[src/rtl/dot_matrix_mover.sv]
// Moves one lit dot around a 6x6 LED matrix from four async push-buttons, wrapping at edges.
// Latency: button first sampled high at edge k moves row/col at edge k+3.
// No backpressure: presses during the post-accept lockout are dropped, never queued.
module dot_matrix_mover #(
    parameter int CLK_HZ     = 12_000_000,
    parameter int LOCKOUT_MS = 10,
    parameter int START_ROW  = 0,
    parameter int START_COL  = 0
) (
    input  logic       clk,
    input  logic       rst,
    input  logic       btn_up,
    input  logic       btn_left,
    input  logic       btn_right,
    input  logic       btn_down,
    output logic [5:0] row,
    output logic [5:0] col
);

`ifdef SIMULATION
    localparam int LOCK_MS_EFF = 1;
`else
    localparam int LOCK_MS_EFF = LOCKOUT_MS;
`endif
    localparam int LOCK_CYC = (CLK_HZ / 1000) * LOCK_MS_EFF;
    localparam int LOCK_MAX = (LOCK_CYC > 1) ? (LOCK_CYC - 1) : 1;
    localparam int LOCK_W   = $clog2(LOCK_MAX + 1);

    localparam logic [2:0] START_R = 3'(START_ROW);
    localparam logic [2:0] START_C = 3'(START_COL);

    // Bit order gives the acceptance priority: up > down > left > right.
    localparam int B_UP = 3;
    localparam int B_DN = 2;
    localparam int B_LT = 1;
    localparam int B_RT = 0;

    function automatic logic [5:0] onehot6(input logic [2:0] idx);
        logic [5:0] v;
        v = 6'b000001;
        if (idx <= 3'd5) begin
            v = 6'b000001 << idx;
        end
        return v;
    endfunction

    function automatic logic [2:0] step_dec(input logic [2:0] v);
        logic [2:0] r;
        if (v > 3'd5)       r = 3'd0;
        else if (v == 3'd0) r = 3'd5;
        else                r = v - 3'd1;
        return r;
    endfunction

    function automatic logic [2:0] step_inc(input logic [2:0] v);
        logic [2:0] r;
        if (v >= 3'd5) r = 3'd0;
        else           r = v + 3'd1;
        return r;
    endfunction

    logic [3:0]        btn_raw;
    logic [3:0]        btn_meta_q, btn_meta_d;
    logic [3:0]        btn_sync_q, btn_sync_d;
    logic [3:0]        btn_prev_q, btn_prev_d;
    logic [2:0]        armed_q, armed_d;
    logic [LOCK_W-1:0] lock_q, lock_d;
    logic [2:0]        pos_row_q, pos_row_d;
    logic [2:0]        pos_col_q, pos_col_d;
    logic [5:0]        row_q, row_d;
    logic [5:0]        col_q, col_d;
    logic [3:0]        btn_rise;
    logic              accept;

    assign btn_raw = {btn_up, btn_down, btn_left, btn_right};

    always_comb begin
        btn_meta_d = btn_raw;
        btn_sync_d = btn_meta_q;
        btn_prev_d = btn_sync_q;
        armed_d    = {armed_q[1:0], 1'b1};

        // btn_prev_q still holds its reset value until three edges after reset, so a button held
        // through reset would look like a fresh edge; suppress edges until it holds a real sample.
        btn_rise = btn_sync_q & ~btn_prev_q & {4{armed_q[2]}};
        accept   = (lock_q == '0) && (btn_rise != 4'b0000);

        lock_d = lock_q;
        if (accept) begin
            lock_d = LOCK_W'(LOCK_MAX);
        end else if (lock_q != '0) begin
            lock_d = lock_q - LOCK_W'(1);
        end

        pos_row_d = (pos_row_q > 3'd5) ? 3'd0 : pos_row_q;
        pos_col_d = (pos_col_q > 3'd5) ? 3'd0 : pos_col_q;
        if (accept) begin
            if (btn_rise[B_UP])      pos_row_d = step_dec(pos_row_q);
            else if (btn_rise[B_DN]) pos_row_d = step_inc(pos_row_q);
            else if (btn_rise[B_LT]) pos_col_d = step_dec(pos_col_q);
            else if (btn_rise[B_RT]) pos_col_d = step_inc(pos_col_q);
        end

        row_d = onehot6(pos_row_q);
        col_d = ~onehot6(pos_col_q);
    end

    always_ff @(posedge clk or posedge rst) begin
        if (rst) begin
            btn_meta_q <= 4'b0000;
            btn_sync_q <= 4'b0000;
            btn_prev_q <= 4'b0000;
            armed_q    <= 3'b000;
            lock_q     <= '0;
            pos_row_q  <= START_R;
            pos_col_q  <= START_C;
            row_q      <= onehot6(START_R);
            col_q      <= ~onehot6(START_C);
        end else begin
            btn_meta_q <= btn_meta_d;
            btn_sync_q <= btn_sync_d;
            btn_prev_q <= btn_prev_d;
            armed_q    <= armed_d;
            lock_q     <= lock_d;
            pos_row_q  <= pos_row_d;
            pos_col_q  <= pos_col_d;
            row_q      <= row_d;
            col_q      <= col_d;
        end
    end

    assign row = row_q;
    assign col = col_q;

endmodule

[config.mk]
export PLATFORM = asap7
export DESIGN_NAME = dot_matrix_mover
export DESIGN_NICKNAME = d
export VERILOG_FILES = /design/src/rtl/dot_matrix_mover.sv
export SDC_FILE = /design/constraint.sdc
export NUM_CORES = 1
export LEC_CHECK = 0
export ABC_AREA = 1
export BUFFER_PORTS_ARGS = -buffer_cell BUFx2_ASAP7_75t_R
export CAP_MARGIN = 5
export CORE_MARGIN = 2.5
export CORE_UTILIZATION = 55
export CORNER = WC
export CTS_BUF_LIST = BUFx4_ASAP7_75t_R BUFx8_ASAP7_75t_R BUFx16f_ASAP7_75t_R
export DETAILED_ROUTE_END_ITERATION = 7
export GPL_TIMING_DRIVEN = 0
export HOLD_SLACK_MARGIN = 5.0
export PLACE_DENSITY = 0.75
export SYNTH_ARGS = -nofsm -noshare
export SYNTH_HDL_FRONTEND = slang
export SYNTH_SLANG_ARGS = --single-unit
[constraint.sdc]
# times in ps, capacitances in fF
create_clock -name clk -period 540 [get_ports clk]
set_input_delay 27 -clock clk [delete_from_list [all_inputs] [get_ports clk]]
set_output_delay 27 -clock clk [all_outputs]
set_load 1 [all_outputs]
; ---- After elaboration in Yosys (flattened, before gate mapping)
; Cells that the tools add are included.
[word_totals]
input_bits = 6
ff_bits = 50
output_inout_bits = 12
[op_classes]
addsub = 5
n_reduce_logical = 7
bitwise = 4
mux = 20
n_lt_le_gt_ge = 6
shifts = 2
[op_table]
columns = operator, count
row1 = $mux 3, 16
row2 = $mux 17, 2
row3 = $logic_not 17->1, 1
row4 = $reduce_bool 17->1, 1
row5 = $sub 17x1->17 const B, 1
row6 = $mux 6, 2
row7 = $shl 1x3->6 const A, 2
row8 = $and 4x4->4, 2
row9 = $add 3x1->3 const B, 2
row10 = $ge 3x3->1 const B, 2
row11 = $gt 3x3->1 const B, 2
row12 = $le 3x3->1 const B, 2
row13 = $logic_not 3->1, 2
row14 = $not 6->6, 1
row15 = $sub 3x1->3 const B, 2
row16 = $not 4->4, 1
row17 = $reduce_bool 4->1, 1
row18 = $reduce_bool 2->1, 1
row19 = $logic_and 1x1->1, 1

; ---- Depth between registers and ports, before layout
; Gate-level depths: netlist of the first run.
[depth]
word_depth = 8
ltp_mapped = 8

; ---- Worst setup path before layout of the first run
; Ideal clock, no wire load.
[synth_timing]
kind = reg-to-reg
from = register lock_q[0]
to = register lock_q[7]
n_path_buf = 0
period_less_slack_ps = 386.1
arrival_time_ps = 349.1
required_time_ps = 503.0
setup_slack_ps = 153.9
stages_incl_launch_ff = 8
cell_sequence = DFFASRHQNx1 -> NAND2x2 -> NOR2x2 -> NAND2x2 -> NOR3x2 -> NAND3x2 -> INVx3 -> AOI21x1
[synth_between]
elab_chain_len = 3
[synth_rtl]
columns = item, line
row1 = start: declaration, 67  ; logic [LOCK_W-1:0] lock_q, lock_d;
row2 = start signal: assignment, 124  ; lock_q <= lock_d;
row3 = $sub 17x1->17 / $logic_not 17->1 (equally long branches), "92, 86"
row4 = $mux 17 / $logic_and 1x1->1 (equally long branches), "91, 86"
row5 = $mux 17 / $reduce_bool 2->1 (equally long branches), --
; Several ways; a longest one is shown, not always the timed one. The select of a mux whose other input is x is not followed.
; A chain may end at the register's enable or synchronous reset.

; ---- Final worst setup path of the first run
; Ends and elaborated chain as after synthesis.

==> run summary, run 1 <==
Worst slew pin tran - 161 ps
WHS - 9.53 ps
WP data required - 597 ps
Clk_skew - 6.86 ps
H-tree depth - 2
CTS tree - done
Placer Congestion - 0.533
Part of the power in the clock network - 20.7%
Mapped Area - 35.6 um^2
Ys Warns - 1
Mapped Cells - 238
Total GRT Usage - 3.77%
Fin Setup TNS - 0 ps
Routed length on M3 - 230 um
Flop pwr share - 46.6%
Primary FF master, synth - DFFASRHQNx1
Crit. End Element - flop
Gates resized, CTS repair - 0
Largest net degree at the start of global routing - 21
I/O Buffers - 17
Worst relative slew slack - 49.6%
GRT overflow - 0
Sw Pwr - 0.0837 mW
Via count - 2,039
Leak - 382 nW
Post-route antenna net violation count - 0
Power Density - 5250 mW/mm^2
First-pass GRT wire length - 859 um
Fmax achieved - 2360 MHz
Syn_area_per_cell - 0.150 um^2
Clock-pin slew on the worst setup and hold paths - 47 ps
DP Cell Count - 365
Largest cells by area after synthesis - DFFASRHQNx1, NOR2x1, NAND2x1
Row Count - 29
Outcome - complete, no violations
Core box area - 62.6 um^2
Post-CTS Setup Inserts - 0
# IOs - 18
Reg2reg start - lock_q[0]
Crit Path Max Fanout - 9
Drt first pass iters - 2
Fin. Hold Viols - 0
Cts-stage hold buffer count - 14
Vias in the first global route - 1,994
CTS Buffer Depth - 2
Critical R2R Capture - lock_q[7]
Sink Count - 50
Fin crit share - 78.5%
Most frequent cells after synthesis - DFFASRHQNx1, INVx1, NOR2x1
RSZ-0062 raised after global routing - false
Peak supply drop - 1.70 mV
Clk Latency, worst-skew pair - 86 ps
Post-detail-place hpwl - 373 um
Max cap viols - 0
Cells on worst reg2reg path - 7
Sequential area share after synthesis - 53.2%
Critical Path Source - lock_q[0]
WL M4 - 38 um
Routed len/inst - 1.22 um
Crit path to - lock_q[7]
WL final - 472 um
Number of remaining DRC errors - 0
Full die area - 170 um^2
Slew Limit Fails - 0
Combinational power share - 32.6%
Num CTS Buffers - 5
Area growth syn-to-layout - 21.7%
Kind of critical path - reg -> reg
CTS Root Cell - BUFx4
R2r setup slk - 116 ps
Initial core utilization - 56.9%
Switching Fraction - 36.8%
DRT iter0 DRCs - 34
FF+latch count, synth - 50
Non-filler cells, final - 387
# diodes - 0
Most frequent cell after synthesis - DFFASRHQNx1
Wl on M2 - 193 um
Crit path DAT - 481 ps
Synth area leader - DFFASRHQNx1
Die X - 13.0 um
Worst Hold Class - in -> async
Number of vias per cell - 5.27
Netlist cell types - 27
Setup crit start kind - flop
Die H - 13.0 um
Share of post-route cells with drive strength above 1 - 24.9%
Period minus WS final - 424 ps
Share of the synthesized area in the top cell type - 53.2%
Final setup violation count - 0
Fin nets - 334
Asr flop ratio synth - 100%
Internal power - 0.143 mW
-- state kept, by name, summed over array words and instances (netlist names) --
register / flops
pos_row_q: 3
pos_col_q: 3
armed_q: 3
btn_prev_d: 4
col: 6
btn_meta_q: 4
lock_q: 17
row: 6
btn_prev_q: 4
-- how the worst min path moves through the flow --
stage	end	slack, ps
floorplan	btn_meta_q[0]	8
global placement	btn_meta_q[2]	34
detailed placement	btn_meta_q[3]	34
CTS	btn_meta_q[0]	8
global route	btn_meta_q[1]	8
finish	btn_meta_q[0]	10
-- critical path, cell delays in order (launching register included) --
cell         delay [ps]
DFFASRHQNx1         123
NAND2x2              39
NOR2x2               36
NAND2x2              48
NOR3x2               41
NAND3x2              55
INVx3                29
AOI21x1              23
-- power groups by stage --
stage	Sequential (mW)	Combinational [mW]	Clock, mW
6_report	0.106	0.0742	0.0471
5_1_grt	0.108	0.0786	0.0508
4_1_cts	0.106	0.0747	0.0481
3_5_place_dp	0.108	0.0732	0
3_3_place_gp	0.108	0.0713	0
2_1_floorplan	0.107	0.0662	0
-- kinds of logic after synthesis --
logic type	Yosys count	share of synthesized area (%)
AOI/OAI and AO/OA	42	12.8
xor gates and xnor gates	4	1.80
buffers and inverters	51	6.67
DFF	50	53.2
other	1	0.123
and+or+nand+nor	90	25.3
-- through the flow --
stage	power (mW)	cell area [um^2]	utilization [%]	setup slack (ps)
floorplan	0.173	37.8	-	154
global placement	0.180	40.7	65.1	90.2
detailed placement	0.182	41.2	65.9	119
CTS	0.229	43.3	69.2	111
global route	0.237	43.3	69.2	96.0
finish	0.227	43.3	69.2	116
-- metal layers --
| layer | vias up | GRT usage, % | share of wire [%] |
|---|---|---|---|
| M1 | 848 | - | - |
| M2 | 1128 | 8.28 | 41 |
| M3 | 54 | 7.49 | 49 |
| M4 | 9 | 1.54 | 8.1 |
| M5 | 0 | 1.04 | 1.9 |
| M6 | 0 | 0 | 0 |
| M7 | - | 0 | 0 |
-- final cells by class --
class	count	area, um^2
Fill cell	317	19.3
Sequential cell	50	19.0
Multi-Input combinational cell	136	14.2
Timing Repair Buffer	33	2.76
Inverter	50	2.32
Tie cell	51	2.23
Tap cell	58	1.69
Clock inverter	3	0.554
Clock buffer	5	0.510
Buffer	1	0.0729
-- cell usage in the layout, fill, tap and decap left out, types with 2 or more instances in the layout --
cell,n
XOR2x2,2
OAI21x1,11
DFFASRHQNx1,50
NAND2x1,23
AND2x2,10
NAND3x1,4
AND3x1,6
XNOR2x2,2
OR3x1,2
AOI21x1,13
NOR3x1,2
OA21x2,9
AO21x1,8
NOR2x1,34
NAND2x2,3
INVx1,42
INVx6,2
TIEHIx1,51
INVx2,7
BUFx2,32
BUFx4,5
Power figures use the tool's default switching activity.
==> inputs of run 2 (changes only) <==
--- a/config.mk
+++ b/config.mk
@@ -5,17 +5,17 @@
 export SDC_FILE = /design/constraint.sdc
 export NUM_CORES = 1
 export LEC_CHECK = 0
-export ABC_AREA = 1
+export ABC_AREA = 0
 export BUFFER_PORTS_ARGS = -buffer_cell BUFx2_ASAP7_75t_R
 export CAP_MARGIN = 5
 export CORE_MARGIN = 2.5
-export CORE_UTILIZATION = 55
+export CORE_UTILIZATION = 54
 export CORNER = WC
 export CTS_BUF_LIST = BUFx4_ASAP7_75t_R BUFx8_ASAP7_75t_R BUFx16f_ASAP7_75t_R
 export DETAILED_ROUTE_END_ITERATION = 7
 export GPL_TIMING_DRIVEN = 0
 export HOLD_SLACK_MARGIN = 5.0
-export PLACE_DENSITY = 0.75
+export PLACE_DENSITY = 0.77
 export SYNTH_ARGS = -nofsm -noshare
 export SYNTH_HDL_FRONTEND = slang
 export SYNTH_SLANG_ARGS = --single-unit
==> constraint.sdc (replaced) <==
# times in ps, capacitances in fF
create_clock -name clk -period 358 [get_ports clk]
set_input_delay 17.9 -clock clk [delete_from_list [all_inputs] [get_ports clk]]
set_output_delay 17.9 -clock clk [all_outputs]
set_load 1 [all_outputs]
==> run 2 against run 1 <==
The flow now finishes with violations (setup timing). Synthesized cell count decreased by 17%. Combinational power increased by 50%. Critical path depth unchanged. Highest routed layer unchanged. Global-route usage increased by 0.41 points. Clock skew decreased by 1.7 ps. Power increased by 46%. Non-clock buffer count increased by 42. First-iteration DRC count increased by 120%. Final area increased by 2.8%. Via count increased by 3.8%. Sequential power increased by 44%. Count of clock-buffer cells in the layout increased by 2.
==> run summary, run 2 <==
Outcome - complete, but fails checks
Failing checks - setup timing
Slowest cell on the critical path - DFFASRHQNx1
Area of the multi-input gates - 12.8 um^2 (-9.7%)
WP data required - 412 ps (-185 ps)
FF+latch count, synth - 50 (unchanged)
Row Count - 28 (-3.4%)
Netlist cell types - 38 (+41%)
WHS - 9.63 ps (+0.101 ps)
First-pass GRT wire length - 920 um (+7.1%)
Primary FF master, synth - DFFASRHQNx1
CTS Root Cell - BUFx4
Fmax achieved - 2380 MHz (+1.1%)
Core box area - 58.8 um^2 (-6.1%)
CTS tree - done
Commonest non-fill, non-tap cells in the layout - BUFx2, TIEHIx1, DFFASRHQNx1
Most frequent cells after synthesis - DFFASRHQNx1, INVx1, AND3x1
DP Cell Count - 322 (-12%)
Syn_area_per_cell - 0.169 um^2 (+13%)
Number of remaining DRC errors - 0 (unchanged)
Ys Warns - 1 (unchanged)
Non-filler cells, final - 381 (-1.6%)
Wl on M2 - 197 um (+2.1%)
Mapped Cells - 197 (-17%)
Worst slew pin tran - 105 ps (-56.1 ps)
Crit Path Max Fanout - 3 (-6)
Mapped Area - 33.3 um^2 (-6.3%)
Fin Setup TNS - -1000 ps (-1000 ps)
Period minus WS final - 419 ps (-4.63 ps)
Clock-pin slew on the worst setup and hold paths - 38 ps (-10 ps)
Number of vias per cell - 5.56 (+5.5%)
# IOs - 18 (unchanged)
Crit path DAT - 473 ps (-8 ps)
Routed len/inst - 1.44 um (+18%)
Routed length on M3 - 293 um (+27%)
Die H - 12.9 um (-1.4%)
Power Density - 7460 mW/mm^2 (+42%)
Fin worst setup slack - -61.4 ps (-177 ps)
I/O Buffers - 17 (unchanged)
Sink Count - 50 (unchanged)
Max cap viols - 0 (unchanged)
WL final - 548 um (+16%)
Synthesized-area fraction occupied by xor and xnor cells - 7.30% (+5.5 points)
Post-route antenna net violation count - 0 (unchanged)
Placer Congestion - 0.524 (-1.6%)
Largest family of logic cells by synthesized area - simple AND/OR/NAND/NOR gates
Sequential area share after synthesis - 56.8% (+3.6 points)
Post-detail-place hpwl - 349 um (-6.6%)
CTS Buffer Depth - 2 (unchanged)
Initial core utilization - 56.7% (-0.18 points)
Final core utilization - 75.7% (+6.5 points)
Worst-path cell chain - AND5x2 > AND4x2 > BUFx3 > AND3x1 > AO21x1 > AO32x1 > OR2x2
Post-synthesis simple-gate area fraction - 19.5% (-5.8 points)
Fin. Hold Viols - 0 (unchanged)
Most frequent cell after synthesis - DFFASRHQNx1
Die X - 12.9 um (-1.4%)
Kind of critical path - reg -> reg
Clk Latency, worst-skew pair - 82 ps (-4 ps)
Slew Limit Fails - 0 (unchanged)
Hold Path Stages - 4
Fin nets - 330 (-1.2%)
Reg2reg start - lock_q[1]
Post-place setup slack - -107 ps (-226 ps)
Clk_skew - 5.15 ps (-1.71 ps)
Via count - 2,117 (+3.8%)
Num CTS Buffers - 5 (unchanged)
# diodes - 0 (unchanged)
Leak - 472 nW (+23%)
Share of post-route cells with drive strength above 1 - 41.8% (+17 points)
Compound-Gate Fraction of Synth Area - 9.71% (-3.1 points)
Fin crit share - 117% (+39 points)
Final setup violation count - 21 (+21)
WL M4 - 45 um (+18%)
RSZ-0062 raised after global routing - true
Crit. End Element - flop
Setup crit start kind - flop
Commonest non-fill, non-tap cell in the layout - BUFx2
Peak supply drop - 2.56 mV (+51%)
Cells on worst reg2reg path - 7 (unchanged)
Area growth syn-to-layout - 33.5%
Synth area leader - DFFASRHQNx1
DRT iter0 DRCs - 74 (+120%)
Max incr delay on CP - 102 ps (-20 ps)
Full die area - 165 um^2 (-2.8%)
Worst min-delay path startpoint - btn_down
Vias in the first global route - 1,979 (-0.75%)
Max reg flops - 17 (unchanged)
Critical Path Source - lock_q[1]
Fillers - 255 (-20%)
Share of the synthesized area in the top cell type - 56.8% (+3.6 points)
Drt first pass iters - 3 (+1)
Reg with most FFs - lock_q
H-tree depth - 2 (unchanged)
Largest cells by area after synthesis - DFFASRHQNx1, XNOR2x2, AND3x1
Largest net degree at the start of global routing - 22 (+4.8%)
Total GRT Usage - 4.18% (+0.41 points)
Worst relative slew slack - 67.1% (+18 points)
Asr flop ratio synth - 100% (unchanged)
Worst Hold Class - in -> reg
GRT overflow - 0 (unchanged)
Reg area - 19.0 um^2 (unchanged)
Adder-cell share of the synthesized area - 0% (unchanged)
run 2: final timing paths:
path	endpoint	slack [ps]
worst min register to register	btn_prev_d[3]	66
worst max-delay path	pos_row_q[2]	-61
max in group asynchronous	col[4]	283
min in group asynchronous	pos_col_q[0]	27
worst max register to register	pos_row_q[2]	-61
worst min-delay path	btn_meta_q[2]	10
run 2: layout make-up:
| type | count | share of cell area (%) |
|---|---|---|
| clock inverters | 1 | 0.131 |
| flip-flops and latches | 50 | 42.6 |
| plain buffers | 5 | 1.15 |
| well taps | 56 | 3.67 |
| inverters | 34 | 3.54 |
| repair buffers | 71 | 13.3 |
| clock buffers | 7 | 1.77 |
| tie cells | 51 | 5.01 |
| multi-input cells | 106 | 28.8 |
run 2: cells by family (layout without fill, tap and decap cells):
| logic type | count (synthesis) | in the layout |
|---|---|---|
| compound gates | 27 | 27 |
| buf+inv | 40 | 118 |
| xor+xnor | 15 | 15 |
| simple gates | 64 | 64 |
| flops | 50 | 50 |
| other cells | 1 | 51 |
run 2: stage by stage:
| stage | area (um^2) | power [mW] |
|---|---|---|
| 2_1_floorplan | 35.5 | 0.224 |
| 3_3_place_gp | 38.4 | 0.231 |
| 3_5_place_dp | 39.0 | 0.234 |
| 4_1_cts | 43.8 | 0.324 |
| 5_1_grt | 44.5 | 0.344 |
| 6_report | 44.5 | 0.332 |
run 2: repair_timing:
action / CTS / global route
resized for setup: 19 / 5
hold buffers: 15 / 0
gates cloned: 1 / 0
hold endpoints to repair: 20 / 0
setup endpoints to repair: 22 / 22
setup buffers: 28 / 8
pin swaps: 15 / 10
run 2: routing by layer:
| layer | vias to the layer above | track usage (%) | share of wire (%) |
|---|---|---|---|
| M4 | 14 | 1.76 | 8.2 |
| M7 | - | 0 | 0 |
| M5 | 0 | 0.809 | 2.2 |
| M6 | 0 | 0 | 0 |
| M2 | 1185 | 8.96 | 36 |
| M1 | 841 | - | - |
| M3 | 77 | 8.72 | 53 |
run 2: power breakdown:
part	internal, mW	leakage (nW)	switching (mW)	total (mW)
combinational	0.0632	338	0.0474	0.111
sequential	0.138	120	0.0147	0.153
clock	0.0316	13.9	0.0367	0.0683
total	0.233	472	0.0988	0.332
run 2: critical path: cells and delay by family, from the launching register on:
kind	cells	cell delay, ps
compound gates	2	62
buf+inv	1	30
flops	1	102
simple gates	4	197
==> inputs of run 3 (changes only) <==
--- a/config.mk
+++ b/config.mk
@@ -11,7 +11,7 @@
 export CORE_MARGIN = 2.5
 export CORE_UTILIZATION = 54
 export CORNER = WC
-export CTS_BUF_LIST = BUFx4_ASAP7_75t_R BUFx8_ASAP7_75t_R BUFx16f_ASAP7_75t_R
+export CTS_BUF_LIST = BUFx8_ASAP7_75t_R BUFx16f_ASAP7_75t_R
 export DETAILED_ROUTE_END_ITERATION = 7
 export GPL_TIMING_DRIVEN = 0
 export HOLD_SLACK_MARGIN = 5.0
==> run 3 against run 2 <==
The flow still finishes with violations (setup timing). Via count is 0.90% higher. Clock skew is 1.4 ps lower. Sequential power hardly changed. Die area stayed put. First-iteration DRC count is 39% lower. Count of clock-buffer cells in the layout is 1 lower. Worst hold slack better by 10 ps. Fmax is 0.13% higher.
==> run summary, run 3 (same netlist as run 2, synthesis figures left out) <==
Outcome - complete, but fails checks
Failing checks - setup timing
Area of the multi-input gates - 13.2 um^2 (+3.0%)
# diodes - 0 (unchanged)
Reg2reg start - lock_q[15]
Part of the power in the clock network - 24.2% (+3.6 points)
Critical R2R Capture - pos_row_q[2]
# IOs - 18 (unchanged)
Switching Fraction - 28.9% (-0.85 points)
Post-route antenna net violation count - 0 (unchanged)
Final setup violation count - 20 (-4.8%)
Kind of critical path - reg -> reg
H-tree depth - 2 (unchanged)
Worst slew pin tran - 104 ps (-1.65 ps)
Combinational power share - 31.4% (-2.0 points)
Crit path DAT - 458 ps (-15 ps)
Max incr delay on CP - 94 ps (-8 ps)
Largest net degree at the start of global routing - 22 (unchanged)
Clock-pin slew on the worst setup and hold paths - 25 ps (-12 ps)
Reg with most FFs - lock_q
Clk_skew - 3.71 ps (-1.44 ps)
Crit. End Element - flop
Fin crit share - 117% (-0.15 points)
Leak - 475 nW (+0.59%)
Post-place setup slack - -107 ps (unchanged)
Drt first pass iters - 2 (-1)
Fin. Hold Viols - 0 (unchanged)
Routed len/inst - 1.45 um (+0.96%)
Placer Congestion - 0.524 (unchanged)
Sink Count - 50 (unchanged)
Fin worst setup slack - -60.9 ps (+0.548 ps)
Area growth syn-to-layout - 34.0%
Clk Latency, worst-skew pair - 69 ps (-13 ps)
Post-detail-place hpwl - 349 um (unchanged)
Core box area - 58.8 um^2 (unchanged)
WP data required - 397 ps (-15 ps)
WL final - 546 um (-0.36%)
I/O Buffers - 17 (unchanged)
CTS Root Cell - BUFx8
Number of buffer and inverter stages on the critical path - 1 (unchanged)
RSZ-0062 raised after global routing - true
Cells on worst reg2reg path - 7 (unchanged)
GRT overflow - 0 (unchanged)
DRT iter0 DRCs - 45 (-39%)
Flop pwr share - 44.4% (-1.6 points)
Reg area - 19.0 um^2 (unchanged)
Setup crit start kind - flop
Number of remaining DRC errors - 0 (unchanged)
Top cell family by delay on the critical path - simple AND/OR/NAND/NOR gates
Commonest non-fill, non-tap cells in the layout - BUFx2, TIEHIx1, DFFASRHQNx1
Max cap viols - 0 (unchanged)
Row Count - 28 (unchanged)
Share of post-route cells with drive strength above 1 - 40.9% (-0.91 points)
Num CTS Buffers - 5 (unchanged)
Via count - 2,136 (+0.90%)
Die H - 12.9 um (unchanged)
Total GRT Usage - 4.00% (-0.18 points)
Peak supply drop - 2.69 mV (+5.0%)
Full die area - 165 um^2 (unchanged)
Tot Pwr - 0.347 mW (+4.6%)
Slowest cell on the critical path - DFFASRHQNx1
Worst relative slew slack - 67.6% (+0.51 points)
Fmax achieved - 2390 MHz (+0.13%)
Power Density - 7780 mW/mm^2 (+4.3%)
First-pass GRT wire length - 880 um (-4.3%)
Initial core utilization - 56.7% (unchanged)
Fin nets - 325 (-1.5%)
Number of vias per cell - 5.68 (+2.2%)
Crit Path Max Fanout - 3 (unchanged)
Commonest non-fill, non-tap cell in the layout - BUFx2
Sw Pwr - 0.100 mW (+1.6%)
CTS tree - done
Vias in the first global route - 1,910 (-3.5%)
CTS Buffer Depth - 2 (unchanged)
Worst Hold Class - in -> async
Worst-path cell chain - AND5x2 > AND4x2 > BUFx3 > AND3x1 > AO21x1 > AO32x1 > OR2x2
R2r setup slk - -61 ps (about the same)
Internal power - 0.246 mW (+5.9%)
Period minus WS final - 419 ps (-0.548 ps)
Fillers - 244 (-4.3%)
Die X - 12.9 um (unchanged)
Max reg flops - 17 (unchanged)
Slew Limit Fails - 0 (unchanged)
[run 3: cell types whose count changed in the layout (fill, tap and decap cells not counted)]
cell / before / now
BUFx6f: 5 / 4
INVx1: 29 / 30
OR2x6: 0 / 2
OR2x2: 4 / 3
BUFx4: 6 / 0
BUFx2: 60 / 57
BUFx8: 1 / 6
BUFx3: 8 / 6
AND3x4: 2 / 3
AND3x1: 19 / 18
[run 3: stage by stage]
| step | cells | TNS (ps) | hold WS (ps) | util, % | area [um^2] |
|---|---|---|---|---|---|
| final | 376 | -741 | 19.8 | 76.0 | 44.7 |
| after global routing | 376 | -890 | 19.5 | 76.0 | 44.7 |
| after CTS | 364 | -583 | 19.4 | 73.8 | 43.4 |
| after detailed placement | 322 | -1437 | 24.8 | 66.3 | 39.0 |
| after global placement | 320 | -1823 | 24.8 | 65.4 | 38.4 |
| after floorplan | 247 | -952 | -0.957 | - | 35.5 |
[run 3: worst reg2reg max path, stage by stage, from the launching register on]
cell	delay, ps
DFFASRHQNx1	94
AND5x2	74
AND4x2	63
BUFx3	31
AND3x1	35
AO21x1	24
AO32x1	38
OR2x2	32
[run 3: area by class of cell]
type                    instances  share of cell area, %
plain buffers                   4                  0.816
clock buffers                   6                   2.35
clock inverters                 2                  0.228
inverters                      34                   3.52
multi-input cells             107                   29.6
flip-flops and latches         50                   42.4
well taps                      56                   3.66
tie cells                      51                   4.99
repair buffers                 66                   12.4
[run 3: worst max-delay path by stage]
stage / from / to / slack [ps] / depth (start not counted)
finish: lock_q[15] / pos_row_q[2] / -61 / 7
global route: lock_q[15] / pos_row_q[2] / -67 / 7
CTS: lock_q[13] / pos_col_q[2] / -56 / 6
detailed placement: lock_q[1] / lock_q[4] / -107 / 7
global placement: lock_q[1] / lock_q[4] / -102 / 7
floorplan: lock_q[0] / lock_q[4] / -82 / 7
[run 3: timing repair]
| item | CTS | global route |
|---|---|---|
| pin swaps | 9 | 13 |
| setup buffers | 21 | 12 |
| resized for setup | 11 | 12 |
| cloned | 1 | 0 |
| endpoints found under the hold margin | 14 | 0 |
| hold buffers | 14 | 0 |
| endpoints found under the setup margin | 22 | 21 |
[run 3: power groups by stage]
stage	clock, mW	combinational, mW	sequential (mW)
after CTS	0.0850	0.0991	0.154
after global routing	0.0891	0.114	0.156
final	0.0840	0.109	0.154
after global placement	0	0.0651	0.166
after detailed placement	0	0.0676	0.166
after floorplan	0	0.0607	0.163
[run 3: per-layer routing]
| metal | GRT usage [%] | routed length, um | up-vias |
|---|---|---|---|
| M7 | 0 | 0 | - |
| M5 | 0.957 | 8 | 0 |
| M2 | 8.57 | 199 | 1174 |
| M3 | 8.24 | 283 | 122 |
| M6 | 0 | 0 | 0 |
| M1 | - | - | 832 |
| M4 | 1.61 | 54 | 8 |
